`src/rtl/fetch_pkg.sv`:
```
`default_nettype none
// ============================================================================
// Module      : fetch_pkg
// Description : Shared definitions for the fetch queue unit: state encoding,
//               default long-opcode field and vector addresses, and a helper
//               that classifies an instruction byte as one- or two-byte.
// Revision    : 1.0 - initial release
// ============================================================================
package fetch_pkg;

  typedef enum logic [1:0] {
    S_RESET  = 2'd0,
    S_RSTVEC = 2'd1,
    S_RUN    = 2'd2,
    S_INTVEC = 2'd3
  } fetch_state_e;

  localparam logic [3:0]  LONG_OP_DEF = 4'hC;
  localparam int unsigned RST_VEC_DEF = 0;
  localparam int unsigned INT_VEC_DEF = 1;

  // A byte whose opcode field matches long_op starts a two-byte instruction.
  function automatic logic is_long_op(input logic [7:0] opc, input logic [3:0] long_op);
    return opc[7:4] == long_op;
  endfunction

endpackage
`default_nettype wire

```
`src/rtl/fetch_fifo.sv`:
```
`default_nettype none
// ============================================================================
// Module      : fetch_fifo
// Description : DEPTH-entry prefetch queue of {byte, address} entries with
//               push, pop of one or two entries, flush and occupancy count.
//               Exposes the head entry and the byte of the entry behind it.
// Revision    : 1.0 - initial release
// ============================================================================
module fetch_fifo #(
  parameter int unsigned ADDR_W = 8,
  parameter int unsigned DEPTH  = 4
) (
  input  logic                    clk,
  input  logic                    reset,
  input  logic                    flush_i,
  input  logic                    push_i,
  input  logic [8+ADDR_W-1:0]     push_data_i,
  input  logic                    pop1_i,
  input  logic                    pop2_i,
  output logic [8+ADDR_W-1:0]     head_o,
  output logic [7:0]              next_byte_o,
  output logic [$clog2(DEPTH):0]  count_o
);

  localparam int unsigned PTR_W   = $clog2(DEPTH);
  localparam int unsigned CNT_W   = PTR_W + 1;
  localparam int unsigned ENTRY_W = 8 + ADDR_W;

  logic [ENTRY_W-1:0] mem_q [DEPTH];
  logic [PTR_W-1:0]   wr_q;
  logic [PTR_W-1:0]   rd_q;
  logic [CNT_W-1:0]   cnt_q;
  logic [CNT_W-1:0]   w_pop_num;
  logic [PTR_W-1:0]   w_rd_next;

  // Number of entries leaving the queue this cycle.
  always_comb begin
    w_pop_num = '0;
    if (pop2_i) begin
      w_pop_num = CNT_W'(2);
    end else if (pop1_i) begin
      w_pop_num = CNT_W'(1);
    end
  end

  // Pointer and occupancy bookkeeping; flush discards everything at once.
  always_ff @(posedge clk) begin
    if (!reset || flush_i) begin
      wr_q  <= '0;
      rd_q  <= '0;
      cnt_q <= '0;
    end else begin
      if (push_i) begin
        wr_q <= wr_q + PTR_W'(1);
      end
      rd_q  <= rd_q + w_pop_num[PTR_W-1:0];
      cnt_q <= cnt_q + CNT_W'(push_i) - w_pop_num;
    end
  end

  // Entry storage; contents are only meaningful below the occupancy count.
  always_ff @(posedge clk) begin
    if (push_i && !flush_i) begin
      mem_q[wr_q] <= push_data_i;
    end
  end

  assign w_rd_next   = rd_q + PTR_W'(1);
  assign head_o      = mem_q[rd_q];
  assign next_byte_o = mem_q[w_rd_next][ENTRY_W-1 -: 8];
  assign count_o     = cnt_q;

endmodule
`default_nettype wire

```
`src/rtl/fetch_queue_unit.sv`:
```
`default_nettype none
// ============================================================================
// Module      : fetch_queue_unit
// Description : Instruction fetch front end. Loads the reset vector, then
//               streams bytes from instruction memory into a small prefetch
//               queue and presents complete one- or two-byte instructions to
//               decode. Handles redirects and, optionally, interrupt entry.
//               Build option: FETCH_QUEUE_INTR_EN enables interrupt logic.
// Revision    : 1.0 - initial release
// ============================================================================
module fetch_queue_unit
  import fetch_pkg::*;
#(
  parameter int unsigned ADDR_W       = 8,
  parameter int unsigned DEPTH        = 4,
  parameter logic [3:0]  LONG_OP      = LONG_OP_DEF,
  parameter int unsigned RST_VEC_ADDR = RST_VEC_DEF,
  parameter int unsigned INT_VEC_ADDR = INT_VEC_DEF
) (
  input  logic              clk,
  input  logic              reset,
  output logic [ADDR_W-1:0] mem_addr,
  input  logic [7:0]        mem_data,
  output logic              out_valid,
  input  logic              out_ready,
  output logic [7:0]        ir,
  output logic [7:0]        imm,
  output logic [ADDR_W-1:0] pc_out,
  input  logic              redirect_valid,
  input  logic [ADDR_W-1:0] redirect_addr,
  input  logic              redirect_rti,
  input  logic              intr,
  output logic              int_ack,
  output logic [ADDR_W-1:0] ret_addr
);

  localparam int unsigned CNT_W   = $clog2(DEPTH) + 1;
  localparam int unsigned ENTRY_W = 8 + ADDR_W;

  fetch_state_e      state_q, state_d;
  logic [ADDR_W-1:0] pc_q, pc_d;

  logic [ENTRY_W-1:0] w_head;
  logic [7:0]         w_head_byte;
  logic [ADDR_W-1:0]  w_head_pc;
  logic [7:0]         w_next_byte;
  logic [CNT_W-1:0]   w_count;
  logic               w_long;
  logic               w_full;
  logic               w_valid;
  logic               w_xfer;
  logic               w_push;
  logic               w_flush;

`ifdef FETCH_QUEUE_INTR_EN
  logic              ien_q, ien_d;
  logic              int_ack_q, int_ack_d;
  logic [ADDR_W-1:0] ret_addr_q, ret_addr_d;
  logic              w_int_entry;
`endif

  fetch_fifo #(
    .ADDR_W (ADDR_W),
    .DEPTH  (DEPTH)
  ) u_fifo (
    .clk         (clk),
    .reset       (reset),
    .flush_i     (w_flush),
    .push_i      (w_push),
    .push_data_i ({mem_data, pc_q}),
    .pop1_i      (w_xfer && !w_long),
    .pop2_i      (w_xfer && w_long),
    .head_o      (w_head),
    .next_byte_o (w_next_byte),
    .count_o     (w_count)
  );

  assign w_head_byte = w_head[ENTRY_W-1 -: 8];
  assign w_head_pc   = w_head[ADDR_W-1:0];
  assign w_long      = is_long_op(w_head_byte, LONG_OP);
  assign w_valid     = w_long ? (w_count >= CNT_W'(2)) : (w_count != '0);
  assign w_full      = (w_count == CNT_W'(DEPTH));
  assign w_xfer      = w_valid && out_ready;

  // Outputs read zero whenever no complete instruction is presented.
  assign out_valid = w_valid;
  assign ir        = w_valid ? w_head_byte : '0;
  assign imm       = (w_valid && w_long) ? w_next_byte : '0;
  assign pc_out    = w_valid ? w_head_pc : '0;

`ifdef FETCH_QUEUE_INTR_EN
  // Interrupts are taken only between instructions, never over a redirect.
  assign w_int_entry = intr && ien_q && (state_q == S_RUN) && !redirect_valid && !w_xfer;
  assign int_ack     = int_ack_q;
  assign ret_addr    = ret_addr_q;
`else
  logic unused_intr_w;
  assign unused_intr_w = ^{intr, redirect_rti, ADDR_W'(INT_VEC_ADDR)};
  assign int_ack       = 1'b0;
  assign ret_addr      = '0;
`endif

  // Next state, fetch address and queue control; redirect beats interrupt beats fetch.
  always_comb begin
    state_d  = state_q;
    pc_d     = pc_q;
    mem_addr = pc_q;
    w_push   = 1'b0;
    w_flush  = 1'b0;
`ifdef FETCH_QUEUE_INTR_EN
    ien_d      = ien_q;
    int_ack_d  = 1'b0;
    ret_addr_d = ret_addr_q;
`endif
    case (state_q)
      S_RESET: begin
        state_d = S_RSTVEC;
      end
      S_RSTVEC: begin
        mem_addr = ADDR_W'(RST_VEC_ADDR);
        pc_d     = ADDR_W'(mem_data);
        state_d  = S_RUN;
      end
      S_RUN: begin
        if (redirect_valid) begin
          w_flush = 1'b1;
          pc_d    = redirect_addr;
`ifdef FETCH_QUEUE_INTR_EN
          if (redirect_rti) ien_d = 1'b1;
`endif
        end
`ifdef FETCH_QUEUE_INTR_EN
        else if (w_int_entry) begin
          w_flush    = 1'b1;
          int_ack_d  = 1'b1;
          ret_addr_d = (w_count != '0) ? w_head_pc : pc_q;
          ien_d      = 1'b0;
          state_d    = S_INTVEC;
        end
`endif
        else if (!w_full) begin
          w_push = 1'b1;
          pc_d   = pc_q + ADDR_W'(1);
        end
      end
`ifdef FETCH_QUEUE_INTR_EN
      S_INTVEC: begin
        state_d = S_RUN;
        if (redirect_valid) begin
          w_flush = 1'b1;
          pc_d    = redirect_addr;
          if (redirect_rti) ien_d = 1'b1;
        end else begin
          mem_addr = ADDR_W'(INT_VEC_ADDR);
          pc_d     = ADDR_W'(mem_data);
        end
      end
`endif
      default: begin
        state_d = S_RESET;
      end
    endcase
  end

  // State, fetch PC and interrupt bookkeeping registers.
  always_ff @(posedge clk) begin
    if (!reset) begin
      state_q <= S_RESET;
      pc_q    <= '0;
`ifdef FETCH_QUEUE_INTR_EN
      ien_q      <= 1'b1;
      int_ack_q  <= 1'b0;
      ret_addr_q <= '0;
`endif
    end else begin
      state_q <= state_d;
      pc_q    <= pc_d;
`ifdef FETCH_QUEUE_INTR_EN
      ien_q      <= ien_d;
      int_ack_q  <= int_ack_d;
      ret_addr_q <= ret_addr_d;
`endif
    end
  end

endmodule
`default_nettype wire

```
`config.mk`:
```
export PLATFORM = ihp-sg13g2
export DESIGN_NAME = fetch_queue_unit
export DESIGN_NICKNAME = d
export VERILOG_FILES = /design/src/rtl/fetch_pkg.sv /design/src/rtl/fetch_fifo.sv /design/src/rtl/fetch_queue_unit.sv
export SDC_FILE = /design/constraint.sdc
export NUM_CORES = 1
export LEC_CHECK = 0
export CAP_MARGIN = 10
export CORE_ASPECT_RATIO = 0.7
export CORE_MARGIN = 35
export CORE_UTILIZATION = 41
export CTS_CLUSTER_DIAMETER = 30
export DETAILED_ROUTE_END_ITERATION = 6
export DONT_BUFFER_PORTS = 1
export GPL_ROUTABILITY_DRIVEN = 0
export GPL_TIMING_DRIVEN = 1
export PLACE_DENSITY = 0.58
export RECOVER_POWER = 50
export SYNTH_ARGS = -nofsm -noshare
export SYNTH_HDL_FRONTEND = slang
export SYNTH_SLANG_ARGS = --single-unit
```
`constraint.sdc`:
```
create_clock -name clk -period 2.11 [get_ports clk]
set_clock_uncertainty 0.1 [all_clocks]
set_input_delay 0.1055 -clock clk [delete_from_list [all_inputs] [get_ports clk]]
set_output_delay 0.1055 -clock clk [all_outputs]
set_load 0.1 [all_outputs]
```
======== Yosys cells after proc, flatten, opt, wreduce, memory -nomap -nowiden ========
Memory sizes are Yosys's and may differ from the RTL's. A register that Yosys moved wholly into a read port is not among the register bits.
Index checks and enable logic that the tools add are counted.
word-level totals
  flip-flop bits (word level) ............. 17
  memory bits (writable) .................. 64
  input bits .............................. 22
  output and inout bits ................... 42
  logic and storage cells ................. 50
  memories kept ........................... 1
memories
  name          words  bits a word  rd ports  clocked after Yosys merged registers in  write ports  RTL line          text
  u_fifo.mem_q  4      16           2         1                                        1            fetch_fifo.sv:29  logic [ENTRY_W-1:0] mem_q [DEPTH];
cells by class
  $add $sub $neg .......................... 6
  order comparisons ....................... 1
  eq/ne operators ......................... 5
  multiplexer cells ....................... 19
  reductions and logical operators ........ 13
operators with widths
  kind                                                               number
  two-way mux 8 bit                                                  6
  case mux 8 bit (2 select lines)                                    1
  two-way mux 1 bit                                                  9
  adder 8 x 1 -> 8 bit, second input constant                        1
  case mux 2 bit (3 select lines)                                    1
  logical AND 1 bit                                                  5
  adder 2 x 1 -> 2 bit, second input constant                        2
  == test 4 bit, second input constant                               1
  adder 3 x 1 -> 3 bit                                               1
  == test 3 bit, second input constant                               1
  greater-or-equal comparator 3 x 2 -> 1 bit, second input constant  1
  zero test 1 bit                                                    3
  two-way mux 3 bit                                                  1
  inequality test 3 bit, second input constant                       1
  nonzero test 3 bit                                                 1
  subtractor 3 bit                                                   1
  adder 2 bit                                                        1
  == test 2 x 1 -> 1 bit, second input constant                      1
  == test 2 bit, second input constant                               1
  zero test 2 bit                                                    1
  two-way mux 2 bit                                                  1
  AND reduction 2 bit                                                1
  nonzero test 2 bit                                                 1
  logical OR 1 bit                                                   1

======== Logic depth before layout (Yosys ltp) ========
  depth after elaboration ................. 8
  mapped depth ............................ 8
  mapped depth without buffers ............ 5

======== Modules after synthesis ========
A second synthesis with hierarchy kept.
second synthesis, totals
  cell total of the unflattened synthesis .. 367
  area, all modules ....................... 7972.5 µm²
by module, submodules not included
  module            times used  cells an instance  area an instance (µm²)  sequential area each (µm²)
  fetch_fifo        1           214                6158.1                  3478.2
  fetch_queue_unit  1           153                1814.4                  489.9

======== Worst setup path before layout ========
No wires, ideal clock.
  kind .................................... register -> output
  from .................................... reg u_fifo.rd_q[0]
  to ...................................... out imm[0]
  arrival ................................. 1527 ps
  data required time ...................... 1904 ps
  setup slack ............................. 378 ps
  cell stages (with the launch flop) ...... 7
  path buffers ............................ 1
  cell sequence ........................... dfrbpq_1 > buf_16 > mux4_1 > nand2b_2 > nor2_1 > nand2_2 > nor2b_1
on the way
  word-level cells in the longest chain between the ends .. 3
ends and longest elaborated chain
  item                    RTL line                text
  from (decl)             fetch_fifo.sv:31        logic [PTR_W-1:0] rd_q;
  from (signal assigned)  fetch_fifo.sv:56        rd_q <= rd_q + w_pop_num[PTR_W-1:0];
  adder 2 x 1 -> 2 bit    fetch_fifo.sv:68        assign w_rd_next = rd_q + PTR_W'(1);
  memory (4 x 16 bit)     --
  two-way mux 8 bit       fetch_queue_unit.sv:88  assign imm = (w_valid && w_long) ? w_next_byte : '0;
  to (decl)               fetch_queue_unit.sv:27  output logic [7:0] imm,
No other way between the ends.

==> metrics.log <==
INFO  metric grt_usage = approximately 4.8%
INFO  metric synthesis.area_per_instance = about 21 um2
INFO  metric final_min_period_over_clock_period = 91.89%
INFO  metric setup.worst_path.start_class = register
INFO  metric path_max_fanout = 8
INFO  metric grt_max_degree = 17
INFO  metric core_area = 0.01927 mm2
INFO  metric finalInstanceArea = 0.01038 mm2
INFO  metric remaining_drc_errors = 0
INFO  metric yosys-mux-area-fraction = roughly a quarter
INFO  metric port_buffers = 0
INFO  metric post-cts-setup-buffer-count = 0
INFO  metric combinational_family_with_the_most_area_after_synthesis = multiplexers
INFO  metric final.fill_count = around 1.0k
INFO  metric worst_hold_path_type = in2reg
INFO  metric boundaryPins = 64
INFO  metric num_tap_cells = 0
INFO  metric placed_area = 0.009186 mm2
INFO  metric finalSetupTns = 0 ns
INFO  metric maximum_capacitance_violations = 0
INFO  metric routed-via-count = ~3.2k
INFO  metric tritoncts = done
INFO  metric layout-drive-gt1-share = a little over 9%
INFO  metric ys.warnings.count = 1
INFO  metric floorplan.initialDensity = 43.18%
INFO  metric cts-root-to-sink-buffers = 2
INFO  metric synth.largest_area_cell = dfrbpq_1
INFO  metric synth_sequential_area_ratio = 47.69%
INFO  metric layout.cells.non_filler = 554
INFO  metric fanout_violations = 1
INFO  metric grt_first_pass_wirelength = 24370 um
INFO  metric timing.fmax = 515.8 MHz
INFO  metric die_h = 189.2 um
INFO  metric critical_path.endpoint_type = primary output
INFO  metric h_tree_level_count = 4
INFO  metric power.leakage = 632.7 nW
INFO  metric ys_top_cells_by_count = dfrbpq_1, mux2_1, and2_1
INFO  metric yosysUniqueCellTypes = 34
INFO  metric maxUsedRoutingLayer = Metal4
INFO  metric tritoncts_num_sinks = 81
INFO  metric dr.first_iter.drc_count = 79
INFO  metric setup_violations = 0
INFO  metric die_width = approximately 240 um
INFO  metric area_fraction_in_compound_gates_after_synthesis = 5.581%
INFO  metric antenna_violating_nets_post_route = 0
INFO  metric p_per_area = 476.6 mW/mm2
INFO  metric number_of_antenna_violations_at_the_first_check_in_global_routing = 0
INFO  metric ys_dominant_reg_cell = dfrbpq_1
INFO  metric placed_cells = 499
INFO  metric crit-reg2reg-launch = state_q[0]
INFO  metric viasPerCell = 5.713
INFO  metric syn-instance-count = 394
INFO  metric wire_length_on_metal4 = ~170 um
INFO  metric clkTransAtPathRegs = 0.03 ns
INFO  metric detail_route.wl_per_cell = 29.95 um
INFO  metric critical-path-slowest-cell = dfrbpq_2
INFO  metric regToRegSetupSlack = approximately 0.23 ns
INFO  metric totalWireLength = 16590 um
INFO  metric area.growth.synth_to_final = 24.79%
INFO  metric violated_checks = fanout limit
INFO  metric mappedNetlistArea = 0.008321 mm2
INFO  metric worst_hold_path.num_cells = 5
INFO  metric timing.hold.worst_endpoint = pc_q[4]
INFO  metric place_hpwl = between 10000 and 15000 um
INFO  metric num_rows = 30
INFO  metric critPathMaxStageDelay = 0.24 ns
INFO  metric clk_root_buffer_cell = buf_8
INFO  metric global_route.overflow_total = 0
INFO  metric holdCritStartpoint = redirect_valid
INFO  metric setup_repair_after_global_routing_missed_its_margin = false
INFO  metric first_global_vias = around 3.5k
INFO  metric worst_ir_drop_vdd = around 5.7 mV
INFO  metric cp_data_arrival_time = 1.73 ns
INFO  metric n_antenna_cell = 0
INFO  metric timing.max_slew.rel_slack = 82.10%
INFO  metric worstSetupPathType = reg2out
INFO  metric fin_crit = 1.939 ns
INFO  metric final_max_slew_viol_count = 0
INFO  metric cts_bufs_inserted = 17
INFO  metric critical_path.reg2reg.endpoint = u_fifo.mem_q[1][13]
INFO  metric worstRegToRegCells = 6
INFO  metric first_pass_iters = 4
INFO  metric synthTopCellsByArea = dfrbpq_1, mux2_1, mux4_1
INFO  metric clock_latency_of_the_later_clocked_register_in_the_worst_skew_pair = about 0.3 ns
INFO  metric path_cells = buf_2, mux4_1, nand2b_2, o21ai_1, nand2_2, buf_1, and2_1, buf_8
INFO  metric timing_hold_violations_final = 0
INFO  metric dieArea = between 0.04 and 0.05 mm2
INFO  metric metal3RoutedLength = 8212 um
INFO  metric synthXorXnorAreaFrac = 0.3489%
INFO  metric max_slew.worst_pin.slew = 0.4487 ns
INFO  metric routedLengthmetal2 = around 8200 um
INFO  metric run_status = complete, but fails checks
INFO  metric synthDominantCellAreaShare = 47.69%
INFO  metric synth_simple_gate_area_share = 12.25%
INFO  metric cp_data_required_time = between 1.5 and 2 ns
INFO  metric finalNetCount = 563
INFO  metric post-layout-total-power = 0.004949 W
INFO  metric synthMostInstantiatedCell = dfrbpq_1
INFO  metric synth-seq-cells = 81
-- layout by cell type, fill, tap and decap left out, drive strengths merged --
cell / Yosys / layout
a21o: 4 / 4
a21oi: 21 / 21
a221oi: 2 / 2
a22oi: 2 / 2
and2: 27 / 27
and4: 1 / 1
buf: 43 / 78
dfrbpq: 81 / 81
dlygate4sd3: 0 / 22
inv: 13 / 28
mux2: 68 / 68
mux4: 24 / 24
nand2: 15 / 15
nand2b: 10 / 10
nand3: 8 / 8
nand3b: 2 / 2
nor2: 24 / 24
nor2b: 11 / 11
nor3: 4 / 4
nor4: 6 / 6
o21ai: 19 / 19
or2: 2 / 2
or3: 2 / 2
or4: 1 / 1
tiehi: 1 / 81
tielo: 1 / 9
xnor2: 2 / 2
-- metrics by stage --
step | hold slack (ns) | setup WS, ns | utilization [%]
global route | 0.002638 | 0.02328 | 53.89
detailed placement | 0.1386 | 0.2947 | 47.67
floorplan | 0.1346 | 0.3779 | -
finish | 0.007393 | 0.1712 | 53.89
CTS | 0.0001240 | 0.03590 | 53.78
global placement | 0.1385 | 0.3287 | 47.67
-- critical path, delay by kind of cell (launching register included) --
| kind | cells | cell delay, ns |
|---|---|---|
| DFF | 1 | 0.24 |
| muxes | 1 | 0.19 |
| AOI/OAI and AO/OA | 1 | 0.16 |
| buffers and inverters | 3 | 0.45 |
| and+or+nand+nor | 3 | 0.40 |
-- cell type report --
class / instances / area [um2] / share of cell area (%)
inverters: 13 / 70.76 / 0.6815
tie cells: 90 / 653.2 / 6.290
clock inverters: 15 / 81.65 / 0.7863
multi-input cells: 255 / 3652 / 35.17
repair buffers: 83 / 1207 / 11.62
clock buffers: 17 / 749.3 / 7.217
flip-flops and latches: 81 / 3970 / 38.23
-- metal layers --
metal | track usage (%) | up-vias
Metal1 | - | 1690
Metal2 | 10.44 | 1440
Metal3 | 9.028 | 35
Metal4 | 0 | 0
Metal5 | 0 | -
-- what timing repair did --
action                                  CTS  global route
hold buffers                             21             1
endpoints found under the setup margin   12            12
endpoints found under the hold margin    45             1
resized for setup                         1             3
-- report_power, final --
part	internal, W	switching [W]
Sequential	0.00232	0.0000936
Combinational	0.000393	0.000463
Clock	0.00116	0.000523
Total	0.00387	0.00108
-- worst max path at each step --
stage,start,endpoint,cells past startpoint
6_report,u_fifo.rd_q[0],pc_out[6],8
4_1_cts,u_fifo.rd_q[0],out_valid,7
5_1_grt,state_q[0],u_fifo.mem_q[1][12],6
2_1_floorplan,u_fifo.rd_q[0],imm[0],6
3_5_place_dp,u_fifo.rd_q[0],out_valid,7
3_3_place_gp,u_fifo.rd_q[0],out_valid,7
-- cells by family after synthesis --
group                  after synthesis
AND/OR/NAND/NOR                    113
flip-flops                          81
buffers and inverters               56
XOR/XNOR                             2
other                                2
AO/OA/AOI/OAI                       48
multiplexers                        92
-- flip-flops by register name (all words and copies together), names as in the netlist --
register and cells:
u_fifo.rd_q 2, state_q 2, u_fifo.wr_q 2, pc_q 8, u_fifo.count_o 3, u_fifo.mem_q 64
No activity file was read; power rests on OpenSTA's default activity.
